`src/rtl/sobel_batch_sequencer.sv`:
```
// Frame sequencer for the SobelFilter p2p datapath: feeds source pixels in row batches,
// joins the r/g/b result channels into one 24-bit stream and holds each batch until it drains.
module sobel_batch_sequencer #(
  parameter int IMG_W          = 512,
  parameter int IMG_H          = 512,
  parameter int ROWS_PER_BATCH = 4,
  localparam int NUM_BATCHES   = (IMG_H + ROWS_PER_BATCH - 1) / ROWS_PER_BATCH,
  localparam int BIDX_W        = (NUM_BATCHES > 1) ? $clog2(NUM_BATCHES) : 1
) (
  input  logic              i_clk,
  input  logic              i_rst,
  input  logic              start,
  output logic              busy,
  output logic              done,
  input  logic              src_vld,
  output logic              src_busy,
  input  logic [23:0]       src_data,
  output logic              flt_rgb_vld,
  input  logic              flt_rgb_busy,
  output logic [23:0]       flt_rgb_data,
  input  logic              flt_r_vld,
  input  logic              flt_g_vld,
  input  logic              flt_b_vld,
  output logic              flt_r_busy,
  output logic              flt_g_busy,
  output logic              flt_b_busy,
  input  logic [7:0]        flt_r_data,
  input  logic [7:0]        flt_g_data,
  input  logic [7:0]        flt_b_data,
  output logic              out_vld,
  input  logic              out_busy,
  output logic [23:0]       out_data,
  output logic [BIDX_W-1:0] batch_idx
);

  localparam int CNT_W     = $clog2(IMG_W * ROWS_PER_BATCH + 1);
  localparam int LAST_ROWS = IMG_H - (NUM_BATCHES - 1) * ROWS_PER_BATCH;
  localparam logic [CNT_W-1:0]  FULL_BSIZE = CNT_W'(IMG_W * ROWS_PER_BATCH);
  localparam logic [CNT_W-1:0]  LAST_BSIZE = CNT_W'(IMG_W * LAST_ROWS);
  localparam logic [BIDX_W-1:0] LAST_IDX   = BIDX_W'(NUM_BATCHES - 1);

  typedef enum logic [1:0] {IDLE, FEED, WAIT, DONE} state_t;

  state_t           state, state_nxt;
  logic [CNT_W-1:0] in_cnt, out_cnt, in_cnt_nxt, out_cnt_nxt, bsize;
  logic             feed_en, collect, in_xfer, fire, last_batch, batch_adv;

  logic [2:0]       full, ch_vld, ch_busy, load;
  logic [2:0][7:0]  ch_data, hold;

  // Only the final batch can be short; every other batch is a full ROWS_PER_BATCH rows.
  assign last_batch = (batch_idx == LAST_IDX);
  assign bsize      = last_batch ? LAST_BSIZE : FULL_BSIZE;

  assign feed_en      = (state == FEED);
  assign collect      = (state == FEED) || (state == WAIT);
  assign flt_rgb_vld  = src_vld & feed_en;
  assign src_busy     = flt_rgb_busy | ~feed_en;
  assign flt_rgb_data = src_data;
  assign in_xfer      = flt_rgb_vld & ~flt_rgb_busy;

  assign ch_vld  = {flt_b_vld, flt_g_vld, flt_r_vld};
  assign ch_data = {flt_b_data, flt_g_data, flt_r_data};
  assign out_vld = &full;
  assign fire    = out_vld & ~out_busy;
  // A held byte frees its slot on the fire cycle itself, so the next byte can load at once.
  assign ch_busy = (full & {3{~fire}}) | {3{~collect}};
  assign load    = ch_vld & ~ch_busy;
  assign {flt_b_busy, flt_g_busy, flt_r_busy} = ch_busy;
  assign out_data = hold;

  assign in_cnt_nxt  = in_cnt + CNT_W'(in_xfer);
  assign out_cnt_nxt = out_cnt + CNT_W'(fire);
  assign busy        = (state != IDLE);
  assign done        = (state == DONE);

  // NOTE: every signal written here gets a default first, so no path leaves it unassigned
  // and no latch is inferred.
  always_comb begin
    state_nxt = state;
    batch_adv = 1'b0;
    case (state)
      IDLE: if (start) state_nxt = FEED;
      FEED: if (in_xfer && (in_cnt_nxt == bsize)) state_nxt = WAIT;
      WAIT: if (out_cnt_nxt == bsize) begin
        if (last_batch) begin
          state_nxt = DONE;
        end else begin
          state_nxt = FEED;
          batch_adv = 1'b1;
        end
      end
      DONE:    state_nxt = IDLE;
      default: state_nxt = IDLE;
    endcase
  end

  // NOTE: state is assigned with non-blocking <= so every register samples pre-edge values.
  always_ff @(posedge i_clk or negedge i_rst) begin
    if (!i_rst) begin
      state     <= IDLE;
      in_cnt    <= '0;
      out_cnt   <= '0;
      batch_idx <= '0;
    end else begin
      state <= state_nxt;
      if (state == IDLE) begin
        in_cnt    <= '0;
        out_cnt   <= '0;
        batch_idx <= '0;
      end else if (batch_adv) begin
        in_cnt    <= '0;
        out_cnt   <= '0;
        batch_idx <= batch_idx + BIDX_W'(1);
      end else begin
        in_cnt  <= in_cnt_nxt;
        out_cnt <= out_cnt_nxt;
      end
    end
  end

  always_ff @(posedge i_clk or negedge i_rst) begin
    if (!i_rst) full <= '0;
    else        full <= (full & {3{~fire}}) | load;
  end

  // NOTE: the byte registers are deliberately not reset; the full flags qualify them,
  // so their power-up contents are never observed.
  always_ff @(posedge i_clk) begin
    for (int c = 0; c < 3; c++) begin
      if (load[c]) hold[c] <= ch_data[c];
    end
  end

endmodule

```
`config.mk`:
```
export PLATFORM = asap7
export DESIGN_NAME = sobel_batch_sequencer
export DESIGN_NICKNAME = d
export VERILOG_FILES = /design/src/rtl/sobel_batch_sequencer.sv
export SDC_FILE = /design/constraint.sdc
export NUM_CORES = 1
export LEC_CHECK = 0
export ABC_AREA = 1
export BUFFER_PORTS_ARGS = -buffer_cell BUFx2_ASAP7_75t_R
export CORE_UTILIZATION = 30
export CORNER = TC
export DETAILED_ROUTE_END_ITERATION = 7
export GPL_ROUTABILITY_DRIVEN = 0
export SYNTH_ARGS = -nofsm -noshare
export SYNTH_HDL_FRONTEND = slang
export SYNTH_SLANG_ARGS = --single-unit
export TNS_END_PERCENT = 50
```
`constraint.sdc`:
```
# times in ps, capacitances in fF
create_clock -name i_clk -period 330 [get_ports i_clk]
set_input_delay 66 -clock i_clk [delete_from_list [all_inputs] [get_ports i_clk]]
set_output_delay 66 -clock i_clk [all_outputs]
set_load 1 [all_outputs]
```
==> impl_metrics.env, run 1 <==
export IMPL_design_portCount=120
export IMPL_ys_seq_area_share_pct=40.7
export IMPL_post_route_period_util_pct=110
export IMPL_r2r_setup_slack_ps=-32
export IMPL_die_h_um=15.0
export IMPL_whs_ps=22.0
export IMPL_wl_per_cell_um=1.35
export IMPL_clkPwrFrac_pct=24.7
export IMPL_drt_iter0_markers=84
export IMPL_dpl_hpwl_um=689
export IMPL_drive_gt1_share_pct=38.7
export IMPL_max_slew_worst_pin_slew_ps=158
export IMPL_p_per_area_nw_per_um2=15000
export IMPL_slew_headroom_pct=50.6
export IMPL_dieWidth_um=15.0
export IMPL_die_area_um2=225
export IMPL_cts_sinks=60
export IMPL_antenna_cells=0
export IMPL_fill_cells=819
export IMPL_r2r_cells=13
export IMPL_cp_required_ps=373
export IMPL_slowest_delay_ps=79
export IMPL_stdcell_count=634
export IMPL_cts_buffers_inserted=9
export IMPL_clock_latency_ps=62
export IMPL_ys_ff_latch=60
export IMPL_switching_share_pct=32.8
export IMPL_cp_top_family="simple AND/OR/NAND/NOR gates"
export IMPL_vias=3347
export IMPL_drc_errors=0
export IMPL_grt_max_degree=37
export IMPL_switchingPower_uw=326
export IMPL_path_cells="NOR2x2 -> NAND3x2 -> BUFx3 -> XOR2x2 -> AOI21x1 -> NAND3x1 -> NOR2x1 -> NAND2x2 -> NOR2x1 -> AOI21x1 -> BUFx3 -> NAND2x1 -> NAND2x1"
export IMPL_grt_pass1_vias=3497
export IMPL_hold_path_class="input pin to register"
export IMPL_dp_slack_ps=-37.8
export IMPL_via_per_inst=5.28
export IMPL_cell_internal_pwr_uw=669
export IMPL_row_count=47
export IMPL_layout_common_cells="INVx1, BUFx2, NOR2x1, BUFx3"
export IMPL_cts_hold_buffers=0
export IMPL_r2r_start="full[1]$_DFF_PN0_"
export IMPL_slowest_stage="DFFASRHQNx1"
export IMPL_p_seq_share_pct=34.3
export IMPL_crit_path_end_kind="register"
export IMPL_finalHoldViolations=0
export IMPL_cp_depth=13
export IMPL_syn_instance_count=389
export IMPL_tritoncts="built"
export IMPL_grt_pass1_wl_mm=1.49
export IMPL_clkTransAtPathRegs_ps=23
export IMPL_finalCriticalPeriod_ps=362
export IMPL_ys_types=32
export IMPL_cts_buffer_depth=2
export IMPL_cp_endpoint="batch_idx[1]$_DFFE_PN0P_"
export IMPL_multi_input_area_um2=24.7
export IMPL_initial_core_util_pct=30.8
export IMPL_first_pass_iters=2
export IMPL_crit_buf_inv=2
export IMPL_fmaxAchievable_mhz=2760
export IMPL_worstPathArrival_ps=405
export IMPL_ir_drop_mv=4.43
export IMPL_htree_levels=3
export IMPL_nets=592
export IMPL_setup_violations=25
export IMPL_regArea_um2=20.6
export IMPL_rsz0062_at_grt="yes"
export IMPL_leakagePower_uw=0.0604
export IMPL_cp_max_fo=5
export IMPL_grtUsageTotal_pct=5.04
export IMPL_wirelength_um=858
export IMPL_timing_rr_end="batch_idx[1]$_DFFE_PN0P_"
export IMPL_final_max_slew_viol_count=0
export IMPL_setup_ws_ps=-32.1
export IMPL_status="finished with violations"
export IMPL_cts_root_buf="BUFx4"
export IMPL_grt_overflow=0
export IMPL_violations="negative setup slack"
export IMPL_ant_nets=0
export IMPL_port_buffers=71
export IMPL_dp_cells=612
export IMPL_area_delta_synth_final_pct=31.0
export IMPL_netlist_area_um2=50.7
export IMPL_ys_warn_count=1
export IMPL_coreArea_um2=164
export IMPL_cp_startpoint="full[1]$_DFF_PN0_"
export IMPL_pwr_share_comb_pct=41.0
export IMPL_setup_tns_ps=-554
export IMPL_avgSynthCellArea_um2=0.130
export IMPL_maxCapViolations=0
export IMPL_critPathLaunchType="register"
export IMPL_finalClockSkew_ps=4.06
export IMPL_path_class="register to register"
==> cell families (layout without fill, tap and decap cells) <==
logic type / Yosys count / in the layout / share of synthesized area (%)
AND/OR/NAND/NOR: 144 / 144 / 29.8
buffers and inverters: 105 / 221 / 11.0
AO/OA/AOI/OAI: 60 / 60 / 12.3
flip-flops: 60 / 60 / 40.7
XOR/XNOR: 19 / 19 / 6.01
other: 1 / 36 / 0.0863
==> layer usage <==
layer	up-vias	share of wire (%)	track usage [%]	wire [um]
M7	-	0	0	0
M3	123	49	10.3	422
M4	84	6.1	1.92	52
M2	1731	37	9.64	321
M6	0	0	0.113	0
M1	1403	-	-	-
M5	6	7.2	2.78	62
==> timing repair <==
action                                  4_1_cts  5_1_grt
endpoints found under the setup margin       25       25
gates resized for setup                       6        1
pin swaps                                    14       15
setup buffers                                 5        1
==> flip-flops by register name, indices dropped and copies added (netlist names) <==
name and cells:
batch_idx 7, full 3, in_cnt 12, out_cnt 12, out_data 24, state 2
==> final cells by class <==
class,count,area share [%]
Tie cell,36,2.37
Clock inverter,1,0.154
Tap cell,94,4.13
Timing Repair Buffer,130,16.1
Multi-Input combinational cell,223,37.2
Clock buffer,15,3.93
Sequential cell,60,31.1
Inverter,75,5.03
==> stage by stage <==
| stage | power [uW] | util, % | instance area, um2 |
|---|---|---|---|
| 3_3_place_gp | 745 | 38.2 | 62.8 |
| 6_report | 995 | 40.4 | 66.4 |
| 4_1_cts | 1000 | 40.3 | 66.3 |
| 5_1_grt | 1040 | 40.4 | 66.4 |
| 3_5_place_dp | 749 | 38.2 | 62.8 |
| 2_1_floorplan | 603 | - | 52.2 |
==> cell usage after synthesis <==
master	number	area share [%]
INVx1	73	6.3
NOR2x1	71	12
DFFASRHQNx1	36	27
AO21x1	32	5.5
BUFx2	28	4.0
DFFHQNx1	24	14
NAND2x1	21	3.6
XOR2x2	15	4.7
AOI21x1	14	3.2
AND2x2	11	1.9
AND2x4	10	2.9
OAI21x1	10	2.3
AND3x1	9	1.6
NAND3x1	4	1.3
NOR2x2	4	1.2
XNOR2x2	4	1.3
NAND3x2	3	1.7
NOR3x1	3	0.95
INVx2	2	0.23
NAND2x2	2	0.58
NOR3x2	2	1.2
AO31x2	1	0.46
AOI211x1	1	0.35
BUFx4	1	0.20
BUFx6f	1	0.29
OA21x2	1	0.20
OAI22x1	1	0.29
OR2x2	1	0.17
OR2x4	1	0.23
OR3x1	1	0.17
OR4x1	1	0.20
TIEHIx1	1	0.086
==> power groups by stage <==
stage	combinational, uW	sequential, uW	clock [uW]
final	408	342	246
after global routing	432	346	257
after CTS	411	343	250
after detailed placement	400	349	0
after global placement	396	349	0
after floorplan	251	353	0
==> how the worst min path moves through the flow <==
stage                             start                  endpoint  slack (ps)  depth (start not counted)
4_1_cts                   flt_b_data[2]    out_data[18]$_DFFE_PP_          20                          2
2_1_floorplan                     i_rst  batch_idx[0]$_DFFE_PN0P_          45                          0
6_report                  flt_r_data[0]     out_data[0]$_DFFE_PP_          22                          2
3_3_place_gp   batch_idx[6]$_DFFE_PN0P_  batch_idx[6]$_DFFE_PN0P_          58                          1
3_5_place_dp   batch_idx[6]$_DFFE_PN0P_  batch_idx[6]$_DFFE_PN0P_          59                          1
5_1_grt                   flt_r_data[2]     out_data[2]$_DFFE_PP_          18                          2
Note: power is estimated with default switching activity, not from simulation.
==> run 2: changes to the inputs <==
--- a/config.mk
+++ b/config.mk
@@ -9,6 +9,7 @@
 export BUFFER_PORTS_ARGS = -buffer_cell BUFx2_ASAP7_75t_R
 export CORE_UTILIZATION = 30
 export CORNER = TC
+export CTS_BUF_LIST = BUFx4_ASAP7_75t_R
 export DETAILED_ROUTE_END_ITERATION = 7
 export GPL_ROUTABILITY_DRIVEN = 0
 export SYNTH_ARGS = -nofsm -noshare
==> impl_metrics.env, run 2 (same netlist as run 1, synthesis figures left out) <==
export IMPL_status="finished with violations"
export IMPL_violations="negative setup slack"
export IMPL_maxCapViolations=0
export IMPL_vias=3341
export IMPL_critPathLaunchType="register"
export IMPL_clkTransAtPathRegs_ps=23
export IMPL_final_max_slew_viol_count=0
export IMPL_path_class="register to register"
export IMPL_via_per_inst=5.27
export IMPL_clock_latency_ps=62
export IMPL_post_route_period_util_pct=110
export IMPL_dpl_hpwl_um=689
export IMPL_hold_path_class="input pin to register"
export IMPL_layout_common_cells="INVx1, BUFx2, NOR2x1, BUFx3"
export IMPL_cp_max_fo=5
export IMPL_nets=592
export IMPL_crit_path_end_kind="register"
export IMPL_ir_drop_mv=4.24
export IMPL_cts_sinks=60
export IMPL_stdcell_count=634
export IMPL_grt_use_m2_pct=9.66
export IMPL_slew_headroom_pct=50.3
export IMPL_tritoncts="built"
export IMPL_area_delta_synth_final_pct=28.5
export IMPL_grt_busiest_layer="M3"
export IMPL_die_area_um2=225
export IMPL_finalClockSkew_ps=4.26
export IMPL_grt_util_m4_pct=1.92
export IMPL_wirelength_um=857
export IMPL_antenna_cells=0
export IMPL_dieWidth_um=15.0
export IMPL_cts_buffers_inserted=9
export IMPL_htree_levels=3
export IMPL_grt_max_degree=37
export IMPL_leakagePower_uw=0.0582
export IMPL_ant_nets=0
export IMPL_use_m3_pct=10.2
export IMPL_rsz0062_at_grt="yes"
export IMPL_setup_tns_ps=-545
export IMPL_drt_iter0_markers=84
export IMPL_grtUsageTotal_pct=5.03
export IMPL_grt_pass1_wl_mm=1.49
export IMPL_grt_overflow=0
export IMPL_setup_violations=25
export IMPL_coreArea_um2=164
export IMPL_finalCriticalPeriod_ps=362
export IMPL_cts_buffer_depth=2
export IMPL_die_h_um=15.0
export IMPL_fin_total_pwr_uw=893
export IMPL_finalHoldViolations=0
export IMPL_setup_ws_ps=-32.3
export IMPL_max_slew_worst_pin_slew_ps=159
export IMPL_wl_per_cell_um=1.35
export IMPL_port_buffers=71
export IMPL_fill_cells=832
export IMPL_largest_reg_flops=24
export IMPL_first_pass_iters=3
export IMPL_cp_required_ps=373
export IMPL_row_count=47
export IMPL_worstPathArrival_ps=405
export IMPL_initial_core_util_pct=30.8
export IMPL_drc_errors=0
export IMPL_p_per_area_nw_per_um2=13700
export IMPL_drive_gt1_share_pct=38.7
export IMPL_fmaxAchievable_mhz=2760
export IMPL_cts_root_buf="BUFx4"
export IMPL_design_portCount=120
export IMPL_grt_pass1_vias=3501
export IMPL_dp_cells=612
run 2: cell count changes in the layout (fill, tap and decap cells not counted):
cell,previous run,this run
INVx3,0,2
BUFx24,2,0
INVx2,4,6
BUFx10,4,0
INVx4,0,2
run 2: final cells by class:
type                            instances  area [um2]  share of cell area (%)
Sequential cell                        60        20.6                    31.7
Clock buffer                            9       0.919                    1.41
Timing Repair Buffer                  130        10.7                    16.4
Tie cell                               36        1.57                    2.42
Multi-Input combinational cell        223        24.7                    37.9
Tap cell                               94        2.74                    4.21
Clock inverter                          7       0.539                   0.828
Inverter                               75        3.34                    5.12
run 2: path summary, 6_finish.rpt:
check                                           end  cells after the start                startpoint  slack [ps]
setup / recovery           batch_idx[1]$_DFFE_PN0P_                     13         full[1]$_DFF_PN0_         -32
hold / removal                out_data[0]$_DFFE_PP_                      2             flt_r_data[0]          22
setup reg to reg           batch_idx[1]$_DFFE_PN0P_                     13         full[1]$_DFF_PN0_         -32
hold reg to reg            batch_idx[6]$_DFFE_PN0P_                      1  batch_idx[6]$_DFFE_PN0P_          58
max in group asynchronous         full[2]$_DFF_PN0_                      1                     i_rst         266
min in group asynchronous      state[1]$_DFFE_PN0P_                      1                     i_rst          31
run 2: repair_timing:
action                                  4_1_cts  5_1_grt
endpoints found under the hold margin         0        0
gates resized for setup                       6        1
pin swaps                                    14       15
setup buffers                                 5        1
hold buffers                                  0        0
endpoints found under the setup margin       25       25
run 2: metrics by stage:
| stage | area (um2) | util, % | hold slack (ps) | setup WS [ps] |
|---|---|---|---|---|
| 6_report | 65.2 | 39.6 | 22.3 | -32.3 |
| 5_1_grt | 65.2 | 39.6 | 17.7 | -52.1 |
| 4_1_cts | 65.0 | 39.5 | 20.5 | -34.4 |
| 3_5_place_dp | 62.8 | 38.2 | 59.0 | -37.8 |
| 3_3_place_gp | 62.8 | 38.2 | 58.3 | -33.6 |
| 2_1_floorplan | 52.2 | - | 44.8 | -28.0 |
run 2: power by group:
group	leakage [uW]	total (uW)	internal (uW)	switching, uW
sequential	0.0119	342	296	46.0
combinational	0.0446	408	212	196
clock	0.00166	143	57.5	86.0
total	0.0582	893	565	328
run 2: worst max-delay path, stage by stage, from the launching register on:
cell	delay, ps
DFFASRHQNx1	79
NOR2x2	20
NAND3x2	20
BUFx3	25
XOR2x2	35
AOI21x1	14
NAND3x1	21
NOR2x1	18
NAND2x2	16
NOR2x1	12
AOI21x1	27
BUFx3	30
NAND2x1	10
NAND2x1	13
run 2: per-layer routing:
metal	wire length, um	part of all wire [%]	vias up
M3	420	49	129
M5	62	7.2	6
M4	51	6.0	85
M7	0	0	-
M6	0	0	0
M1	-	-	1402
M2	322	38	1719
